### config.mk
export PLATFORM = asap7
export DESIGN_NAME = en_to_level
export DESIGN_NICKNAME = d
export VERILOG_FILES = /design/src/rtl/en_to_level.sv
export SDC_FILE = /design/constraint.sdc
export NUM_CORES = 1
export LEC_CHECK = 0
export BUFFER_PORTS_ARGS = -buffer_cell BUFx2_ASAP7_75t_R
export CORE_AREA = 1 1 5.1 5.3
export CORNER = BC
export CTS_CLUSTER_SIZE = 10
export DETAILED_ROUTE_END_ITERATION = 10
export DIE_AREA = 0 0 6.1 6.3
export SLEW_MARGIN = 10
export SYNTH_ARGS = -nofsm -noshare
export SYNTH_HDL_FRONTEND = slang
export SYNTH_SLANG_ARGS = --single-unit
### constraint.sdc
# times in ps, capacitances in fF
create_clock -name clk -period 126 [get_ports clk]
set_input_delay 12.6 -clock clk [delete_from_list [all_inputs] [get_ports clk]]
set_output_delay 12.6 -clock clk [all_outputs]
set_load 2 [all_outputs]
### src/rtl/en_to_level.sv
// Turns set/clr enable strobes into a registered level with minimum high/low widths.
// Optional `EN_TO_LEVEL_PEND_EN` adds a one-deep deferred-request register; otherwise late requests are dropped.
module en_to_level #(
  parameter int MIN_HIGH = 4,
  parameter int MIN_LOW  = 4,
  parameter bit INIT     = 1'b0
) (
  input  logic       clk,
  input  logic       rst_n,
  input  logic       set_en,
  input  logic       clr_en,
  output logic       out,
  output logic       busy,
  output logic       pend,
  output logic       drop,
  output logic [1:0] dbg_state
);

  localparam int MAX_MIN = (MIN_HIGH > MIN_LOW) ? MIN_HIGH : MIN_LOW;
  localparam int CW      = $clog2(MAX_MIN + 1);
  localparam logic [CW-1:0] HIGH_LOAD = CW'(MIN_HIGH - 1);
  localparam logic [CW-1:0] LOW_LOAD  = CW'(MIN_LOW - 1);

`ifdef EN_TO_LEVEL_PEND_EN
  localparam bit PEND_EN = 1'b1;
`else
  localparam bit PEND_EN = 1'b0;
`endif

  // Bit 1 of the encoding is the output level, so the current level is state[1].
  typedef enum logic [1:0] {
    LOW       = 2'd0,
    LOW_HOLD  = 2'd1,
    HIGH_HOLD = 2'd2,
    HIGH      = 2'd3
  } state_t;

  localparam state_t RESET_STATE = INIT ? HIGH : LOW;

  state_t        state;
  logic [CW-1:0] cnt;

  logic   cur_level;
  logic   bounce;
  logic   req_opp;
  logic   req_cur;
  logic   pend_eff;
  state_t flip_state;
  state_t stable_state;
  logic [CW-1:0] flip_load;

  always_comb begin
    cur_level    = state[1];
    bounce       = set_en & clr_en;
    req_opp      = bounce | (cur_level ? (clr_en & ~set_en) : (set_en & ~clr_en));
    req_cur      = cur_level ? (set_en & ~clr_en) : (clr_en & ~set_en);
    // Latest request in this cycle overrides whatever was stored.
    pend_eff     = PEND_EN & (req_opp | (pend & ~req_cur));
    flip_state   = cur_level ? LOW_HOLD : HIGH_HOLD;
    flip_load    = cur_level ? LOW_LOAD : HIGH_LOAD;
    stable_state = cur_level ? HIGH : LOW;
  end

  always_ff @(posedge clk or negedge rst_n) begin
    if (!rst_n) begin
      state <= RESET_STATE;
      out   <= INIT;
      busy  <= 1'b0;
      pend  <= 1'b0;
      drop  <= 1'b0;
      cnt   <= '0;
    end else begin
      drop <= 1'b0;
      case (state)
        LOW, HIGH: begin
          if (req_opp) begin
            state <= flip_state;
            out   <= ~cur_level;
            busy  <= 1'b1;
            cnt   <= flip_load;
            pend  <= PEND_EN & bounce;
            drop  <= ~PEND_EN & bounce;
          end
        end
        LOW_HOLD, HIGH_HOLD: begin
          if (cnt != '0) begin
            cnt  <= cnt - 1'b1;
            pend <= pend_eff;
            drop <= ~PEND_EN & req_opp;
          end else if (pend_eff) begin
            // Expiry with a deferred flip: straight into the opposite hold, no idle gap.
            state <= flip_state;
            out   <= ~cur_level;
            busy  <= 1'b1;
            cnt   <= flip_load;
            pend  <= 1'b0;
          end else begin
            state <= stable_state;
            busy  <= 1'b0;
            pend  <= 1'b0;
            drop  <= ~PEND_EN & req_opp;
          end
        end
        default: begin
          state <= RESET_STATE;
          out   <= INIT;
          busy  <= 1'b0;
          pend  <= 1'b0;
          cnt   <= '0;
        end
      endcase
    end
  end

  assign dbg_state = state;

endmodule
==> results of run 1 <==
-- metal layers --
layer / vias up / share of wire (%) / global-route usage [%]
M1: 198 / - / -
M2: 282 / 41 / 9.53
M3: 23 / 45 / 6.75
M4: 7 / 8.3 / 1.61
M5: 0 / 4.1 / 2.29
M6: 0 / 0 / 0
M7: - / 0 / 0
-- power groups by stage --
stage	Combinational (mW)	Clock [mW]	Sequential, mW
floorplan	0.282	0	0.189
global placement	0.401	0	0.191
detailed placement	0.404	0	0.192
CTS	0.516	0.0643	0.184
global route	0.563	0.0680	0.186
finish	0.542	0.0638	0.184
-- final cells by class --
class | count | area share, %
Sequential cell | 8 | 29.6
Timing Repair Buffer | 26 | 24.5
Inverter | 7 | 3.56
Tap cell | 30 | 8.53
Clock buffer | 3 | 2.13
Multi-Input combinational cell | 24 | 27.9
Tie cell | 9 | 3.84
-- layout by cell type (no fill, tap or decap), types with 2 or more instances in the layout --
cell,netlist,final
BUFx3,0,12
BUFx6f,1,6
AO21x1,5,5
NAND2x1,3,3
INVx1,6,5
DFFASRHQNx1,8,8
TIEHIx1,1,8
OA21x2,4,4
BUFx2,2,11
INVx3,0,2
AND3x1,3,3
-- path summary, 6_finish.rpt --
| kind | startpoint | endpoint | slack (ps) | depth (start not counted) |
|---|---|---|---|---|
| setup / recovery | dbg_state[0] | cnt[0] | -17 | 4 |
| hold / removal | set_en | drop | 1 | 2 |
| setup reg to reg | dbg_state[0] | cnt[0] | -17 | 4 |
| hold reg to reg | cnt[2] | cnt[2] | 44 | 1 |
| max in group asynchronous | rst_n | dbg_state[1] | 110 | 3 |
| min in group asynchronous | rst_n | cnt[2] | 4 | 3 |
-- synth_stat cells, drive strengths merged --
library cell	count
XOR2	1
NAND2	3
TIEHI	1
AO31	1
BUF	3
AOI21	1
NOR3	1
OA21	4
OA31	1
NAND3	1
DFFASRHQN	8
AO21	5
TIELO	1
AND3	4
AND2	1
AO211	1
INV	7
-- sequential cells by signal (all words and copies together), names as in the netlist --
signal / flops
cnt: 3
dbg_state: 2
busy: 1
out: 1
drop: 1
-- through the flow --
step / setup slack (ps) / TNS (ps) / util [%] / instance area [µm²] / power (mW)
2_1_floorplan: -15.8 / -36.3 / - / 6.90 / 0.471
3_3_place_gp: -12.9 / -45.6 / 54.5 / 8.94 / 0.591
3_5_place_dp: -13.9 / -54.1 / 54.5 / 8.94 / 0.595
4_1_cts: -16.8 / -88.4 / 61.1 / 10.0 / 0.764
5_1_grt: -20.2 / -127 / 62.5 / 10.2 / 0.817
6_report: -17.0 / -98.7 / 62.5 / 10.2 / 0.790
-- timing repair --
| item | CTS | global route |
|---|---|---|
| endpoints found under the setup margin | 8 | 8 |
| cloned | 0 | 0 |
| hold endpoints to repair | 8 | 0 |
| gates resized for setup | 10 | 1 |
| pin swaps | 3 | 1 |
| hold buffers | 2 | 0 |
| setup buffers | 4 | 2 |
-- cells by family (layout without fill, tap and decap cells) --
group | after synthesis | count (layout) | synth area share [%]
AOI/OAI and AO/OA | 13 | 13 | 25.0
and+or+nand+nor | 10 | 10 | 15.7
buffers and inverters | 10 | 36 | 9.29
DFF | 8 | 8 | 46.0
other | 2 | 9 | 1.33
xor gates and xnor gates | 1 | 1 | 2.65
-- critical path, cell delays in order, from the launching register on --
cell         delay [ps]
DFFASRHQNx1          47
BUFx3                19
AND3x1               19
AO31x2               23
OA31x2               21
==> flow_summary.json, run 1 <==
{
  "grt_max_degree": 9,
  "final_hold_viol_count": 0,
  "postSynthAreaPerCell_um2": 0.150,
  "synth_area_leaders": "DFFASRHQNx1 46%, AO21x1 6.6%, OA21x2 6.2%",
  "diodes": 0,
  "clock_latency_ps": 27,
  "fillers": 87,
  "htreeDepth": 1,
  "gr-total-overflow": 0,
  "syn2layout_area_growth_pct": 55.5,
  "drtIter0Drc": 0,
  "vias": 510,
  "p_leak_nw": 5.05,
  "slew-limit-headroom_pct": 86.8,
  "place.gp.congestion": 0.463,
  "ant_nets": 0,
  "clockRootBuffer": "BUFx2",
  "cts.path.max_buffers": 2,
  "skew_ps": 1.25,
  "core_um2": 16.4,
  "dieArea_um2": 38.4,
  "p_clk_share_pct": 8.1,
  "dieHeight_um": 6.30,
  "yosys_warnings": 1,
  "arrival_ps": 158,
  "fin_ws_ps": -17.0,
  "violations": "negative setup slack",
  "cap_violations": 0,
  "grt_usage_pct": 4.05,
  "seqPwrFrac_pct": 23.3,
  "status": "finished with violations",
  "power.density_nw_per_um2": 77000,
  "swShare_pct": 34.9,
  "cp_max_fo": 4,
  "grt_pass1_vias": 458,
  "synth_top_area_share_pct": 46.0,
  "p_sw_mw": 0.276,
  "io_buffers": 8,
  "regArea_um2": 3.03,
  "finalSetupViolCount": 9,
  "end_kind": "flop",
  "routedWlPerCell_um": 1.13,
  "dr_wl_m4_um": 10,
  "cts_buffers": 3,
  "worst_pin_slew_ps": 42.3,
  "cts_tree": "built",
  "hp-class": "in -> reg",
  "min_period_over_period_pct": 113,
  "dieWidth_um": 6.10,
  "ir_worst_vdd_uv": 15300,
  "detail_route.wirelength_um": 121,
  "cts.sinks": 8,
  "intPower_mw": 0.514,
  "drc": 0,
  "vias_per_cell": 4.77,
  "timing.hold.ws_ps": 1.08,
  "layout.cells.non_filler": 107,
  "hpwl_um": 87.2,
  "max_freq_mhz": 7000,
  "multiInputGateArea_um2": 2.86,
  "firstDrtPassIters": 1,
  "synth_cell_types": 20,
  "boundaryPins": 10,
  "placed_cells": 96,
  "initial_core_util_pct": 40.2,
  "final-max-slew-violation-count": 0,
  "ys_seq_area_share_pct": 46.0,
  "netlist_instances": 44,
  "nNetsFinal": 83,
  "worstSetupStartpointType": "flop",
  "m2_length_um": 50,
  "grt_pass1_wl_um": 190,
  "cp.required_ps": 141,
  "ys_ff_latch": 8,
  "p_comb_share_pct": 68.7,
  "syn_area_um2": 6.59,
  "dr_wl_m3_um": 55,
  "path_class": "reg -> reg",
  "num_rows": 15,
  "clk_pin_slew_worst_paths_ps": 11,
  "final.min_clock_period_ps": 143,
  "synth_area_leader_cell": "DFFASRHQNx1",
  "drive_gt1_share_pct": 51.9,
  "rsz0062_at_grt": "yes"
}
(Power assumes the default switching activity.)
==> run 2: changes to the inputs <==
==> constraint.sdc (replaced) <==
# times in ps, capacitances in fF
create_clock -name clk -period 126 [get_ports clk]
set_input_delay 25.2 -clock clk [delete_from_list [all_inputs] [get_ports clk]]
set_output_delay 25.2 -clock clk [all_outputs]
set_load 2 [all_outputs]
==> flow_summary.json, run 2 (synthesis gave the netlist of run 1 again) <==
{
  "status": "finished with violations",
  "violations": "negative setup slack",
  "largest_reg_flops": 3,
  "cts.path.max_buffers": 2,
  "firstDrtPassIters": 2,
  "grt_usage_pct": 4.07,
  "hp-class": "in -> async",
  "layout_common_cells": "16 x BUFx3, 10 x BUFx2, 8 x DFFASRHQNx1, 8 x TIEHIx1, 6 x BUFx6f",
  "largest-register": "cnt",
  "skew_ps": 1.51,
  "dieArea_um2": 38.4,
  "worstSetupStartpointType": "flop",
  "p_leak_nw": 5.25,
  "final.min_clock_period_ps": 147,
  "swShare_pct": 34.3,
  "clk_pin_slew_worst_paths_ps": 12,
  "fin_ws_ps": -20.6,
  "mostFrequentLayoutCell": "BUFx3",
  "dieHeight_um": 6.30,
  "grt_max_degree": 9,
  "detail_route.wirelength_um": 119,
  "syn2layout_area_growth_pct": 59.5,
  "htreeDepth": 1,
  "core_um2": 16.4,
  "arrival_ps": 162,
  "clockRootBuffer": "BUFx2",
  "p_comb_share_pct": 69.7,
  "max_stage_delay_ps": 43,
  "cp.required_ps": 141,
  "cap_violations": 0,
  "grt_pass1_vias": 441,
  "p_clk_share_pct": 7.9,
  "cp_top_family": "compound AO/OA/AOI/OAI gates",
  "final_hold_viol_count": 0,
  "diodes": 0,
  "slew-limit-headroom_pct": 86.6,
  "drc": 0,
  "ir_worst_vdd_uv": 16500,
  "stdcell_area_um2": 10.5,
  "cp_max_fo": 4,
  "intPower_mw": 0.534,
  "hpwl_um": 87.2,
  "ant_nets": 0,
  "io_buffers": 8,
  "cts_tree": "built",
  "critical_path.cell_chain": "BUFx3 -> BUFx6f -> AND3x1 -> AO31x2 -> OA31x2",
  "finalSetupViolCount": 9,
  "cts.sinks": 8,
  "crit_buf_inv": 2,
  "rsz0062_at_grt": "yes",
  "clock_latency_ps": 28,
  "initial_core_util_pct": 40.2,
  "max_freq_mhz": 6820,
  "p_sw_mw": 0.279,
  "routedWlPerCell_um": 1.08,
  "timing.hold.ws_ps": 5.45,
  "boundaryPins": 10,
  "min_period_over_period_pct": 116,
  "placed_area_um2": 8.94,
  "vias_per_cell": 4.76,
  "gr-total-overflow": 0,
  "num_rows": 15,
  "seqPwrFrac_pct": 22.4,
  "power.density_nw_per_um2": 77400,
  "worst_pin_slew_ps": 43.0,
  "pre_cts_ws_ps": -13.9,
  "drive_gt1_share_pct": 53.8,
  "nNetsFinal": 86,
  "cts_buffers": 3,
  "vias": 524,
  "final-max-slew-violation-count": 0,
  "dieWidth_um": 6.10,
  "crit_slowest_cell": "DFFASRHQNx1",
  "grt_pass1_wl_um": 187,
  "end_kind": "flop",
  "drtIter0Drc": 4,
  "path_class": "reg -> reg",
  "place.gp.congestion": 0.463
}
-- run 2: cell types whose count changed in the layout (fill, tap and decap cells not counted), sizes merged --
cell,before,now
BUF,29,32
-- run 2: final timing paths --
path,from,endpoint,slack [ps],cells after the start
setup / recovery,dbg_state[0],cnt[0],-21,5
hold / removal,rst_n,dbg_state[0],5,2
setup reg to reg,dbg_state[0],cnt[0],-21,5
hold reg to reg,cnt[2],cnt[2],44,1
max in group asynchronous,rst_n,out,109,2
min in group clk,set_en,drop,14,2
-- run 2: what timing repair did --
item                                    4_1_cts  5_1_grt
hold buffers                                  1        0
gates resized for setup                      11        2
hold endpoints to repair                      8        0
endpoints found under the setup margin        8       10
pin swaps                                     1        3
setup buffers                                 5        6
-- run 2: routing by layer --
metal | global-route usage (%) | wire length, µm
M2 | 8.70 | 47
M3 | 7.00 | 56
M4 | 1.61 | 10
M5 | 2.94 | 4
M6 | 0 | 0
M7 | 0 | 0
-- run 2: per-stage QoR --
step / utilization, % / setup TNS, ps / cells / total power [mW]
2_1_floorplan: - / -36.3 / 51 / 0.471
3_3_place_gp: 54.5 / -54.5 / 96 / 0.591
3_5_place_dp: 54.5 / -65.1 / 96 / 0.595
4_1_cts: 61.1 / -168 / 105 / 0.751
5_1_grt: 64.1 / -163 / 110 / 0.839
6_report: 64.1 / -139 / 110 / 0.813
-- run 2: cell type report --
| class | instances | area (µm²) |
|---|---|---|
| Sequential cell | 8 | 3.03 |
| Fill cell | 83 | 5.89 |
| Timing Repair Buffer | 29 | 2.78 |
| Multi-Input combinational cell | 24 | 2.86 |
| Inverter | 7 | 0.350 |
| Tie cell | 9 | 0.394 |
| Clock buffer | 3 | 0.219 |
| Tap cell | 30 | 0.875 |
-- run 2: power by group through the flow --
stage                     Combinational [mW]  Sequential (mW)  Clock [mW]
after floorplan                        0.282            0.189           0
after global placement                 0.401            0.191           0
after detailed placement               0.404            0.192           0
after CTS                              0.503            0.184      0.0643
after global routing                   0.587            0.184      0.0687
final                                  0.567            0.182      0.0644
==> run 3: changes to the inputs <==
PLACE_DENSITY = 0.67   (was unset)
==> flow_summary.json, run 3 (synthesis gave the netlist of run 1 again) <==
{
  "layout_common_cells": "14 x BUFx3, 10 x BUFx2, 8 x DFFASRHQNx1, 8 x TIEHIx1",
  "stdcell_area_um2": 10.2,
  "status": "finished with violations",
  "grt_max_degree": 9,
  "ant_nets": 0,
  "clock_latency_ps": 28,
  "place.gp.congestion": 0.461,
  "drive_gt1_share_pct": 51.9,
  "firstDrtPassIters": 2,
  "syn2layout_area_growth_pct": 54.9,
  "finalSetupViolCount": 8,
  "io_buffers": 8,
  "grt_pass1_vias": 469,
  "fin_ws_ps": -21.9,
  "cts.sinks": 8,
  "nNetsFinal": 83,
  "initial_core_util_pct": 40.2,
  "placed_cells": 95,
  "grt_pass1_wl_um": 205,
  "final-max-slew-violation-count": 0,
  "p_leak_nw": 5.02,
  "dieArea_um2": 38.4,
  "end_kind": "output pin",
  "drtIter0Drc": 2,
  "placed_area_um2": 8.91,
  "dieWidth_um": 6.10,
  "cap_violations": 0,
  "cts_buffers": 3,
  "fillers": 97,
  "clockRootBuffer": "BUFx2",
  "worst_pin_slew_ps": 40.6,
  "drc": 0,
  "arrival_ps": 123,
  "vias": 506,
  "largest_reg_flops": 3,
  "detail_route.wirelength_um": 128,
  "rsz0062_at_grt": "yes",
  "final_hold_viol_count": 0,
  "cp_max_fo": 4,
  "hpwl_um": 84.6,
  "grt_usage_pct": 4.42,
  "num_rows": 15,
  "vias_per_cell": 4.73,
  "diodes": 0,
  "core_um2": 16.4,
  "dieHeight_um": 6.30,
  "r2r_cells": 5,
  "hp-class": "in -> async",
  "power.density_nw_per_um2": 76400,
  "final.min_clock_period_ps": 148,
  "max_freq_mhz": 6760,
  "path_class": "reg -> out",
  "skew_ps": 1.32,
  "htreeDepth": 1,
  "cts.path.max_buffers": 2,
  "routedWlPerCell_um": 1.20,
  "boundaryPins": 10,
  "setup_tns_ps": -124,
  "mostFrequentLayoutCell": "BUFx3",
  "cp.required_ps": 101,
  "largest-register": "cnt",
  "clk_pin_slew_worst_paths_ps": 12,
  "gr-total-overflow": 0,
  "layout.cells.non_filler": 107,
  "worstSetupStartpointType": "flop",
  "violations": "negative setup slack",
  "ir_worst_vdd_uv": 16300,
  "cts_tree": "built",
  "slew-limit-headroom_pct": 87.3,
  "min_period_over_period_pct": 117
}
## run 3: cell count changes in the layout (fill, tap and decap cells not counted)
cell,change
BUFx3,-2
INVx2,-1
BUFx6f,-1
INVx3,+1
## run 3: timing repair
item	CTS	global route
gates resized for setup	7	3
pin swaps	6	3
hold buffers	1	0
setup endpoints to repair	8	7
cloned	0	0
setup buffers	7	2
endpoints found under the hold margin	8	0
## run 3: routing by layer
layer,GRT usage (%),routed length [µm]
M3,8.38,69
M4,1.38,8
M2,8.52,42
M5,3.48,7
M7,0,0
M6,0,0
## run 3: power by group
| part | switching (mW) | internal (mW) | total [mW] | leakage, nW |
|---|---|---|---|---|
| sequential | 0.0330 | 0.150 | 0.183 | 0.935 |
| clock | 0.0349 | 0.0320 | 0.0668 | 0.130 |
| combinational | 0.212 | 0.319 | 0.530 | 3.95 |
| total | 0.279 | 0.501 | 0.780 | 5.02 |
## run 3: path summary, 6_finish.rpt
path                               from            to  slack [ps]
max in group asynchronous         rst_n        cnt[2]         111
min reg2reg                      cnt[2]        cnt[2]          43
min in group clk                 set_en          drop          12
min                               rst_n        cnt[1]           4
max reg2reg                dbg_state[1]        cnt[0]         -18
max                        dbg_state[1]  dbg_state[1]         -22
## run 3: through the flow
stage	power (mW)	util (%)	hold slack, ps	worst slack, ps
CTS	0.748	60.9	5.20	-19.0
global route	0.805	62.2	4.48	-25.7
global placement	0.591	54.3	30.4	-9.49
detailed placement	0.595	54.3	30.3	-9.46
finish	0.780	62.2	4.27	-21.9
floorplan	0.471	-	8.30	-15.8
## run 3: critical path, cell delays in order (launching register included)
cell         delay [ps]
DFFASRHQNx1          45
BUFx3                19
INVx3                 6
BUFx6f               12
BUFx6f               11
## run 3: cell type report
type                            instances  area, µm²  share of cell area (%)
Sequential cell                         8       3.03                    29.7
Inverter                                7      0.365                    3.57
Clock buffer                            3      0.219                    2.14
Tap cell                               30      0.875                    8.57
Timing Repair Buffer                   26       2.46                    24.1
Multi-Input combinational cell         24       2.86                    28.0
Tie cell                                9      0.394                    3.86
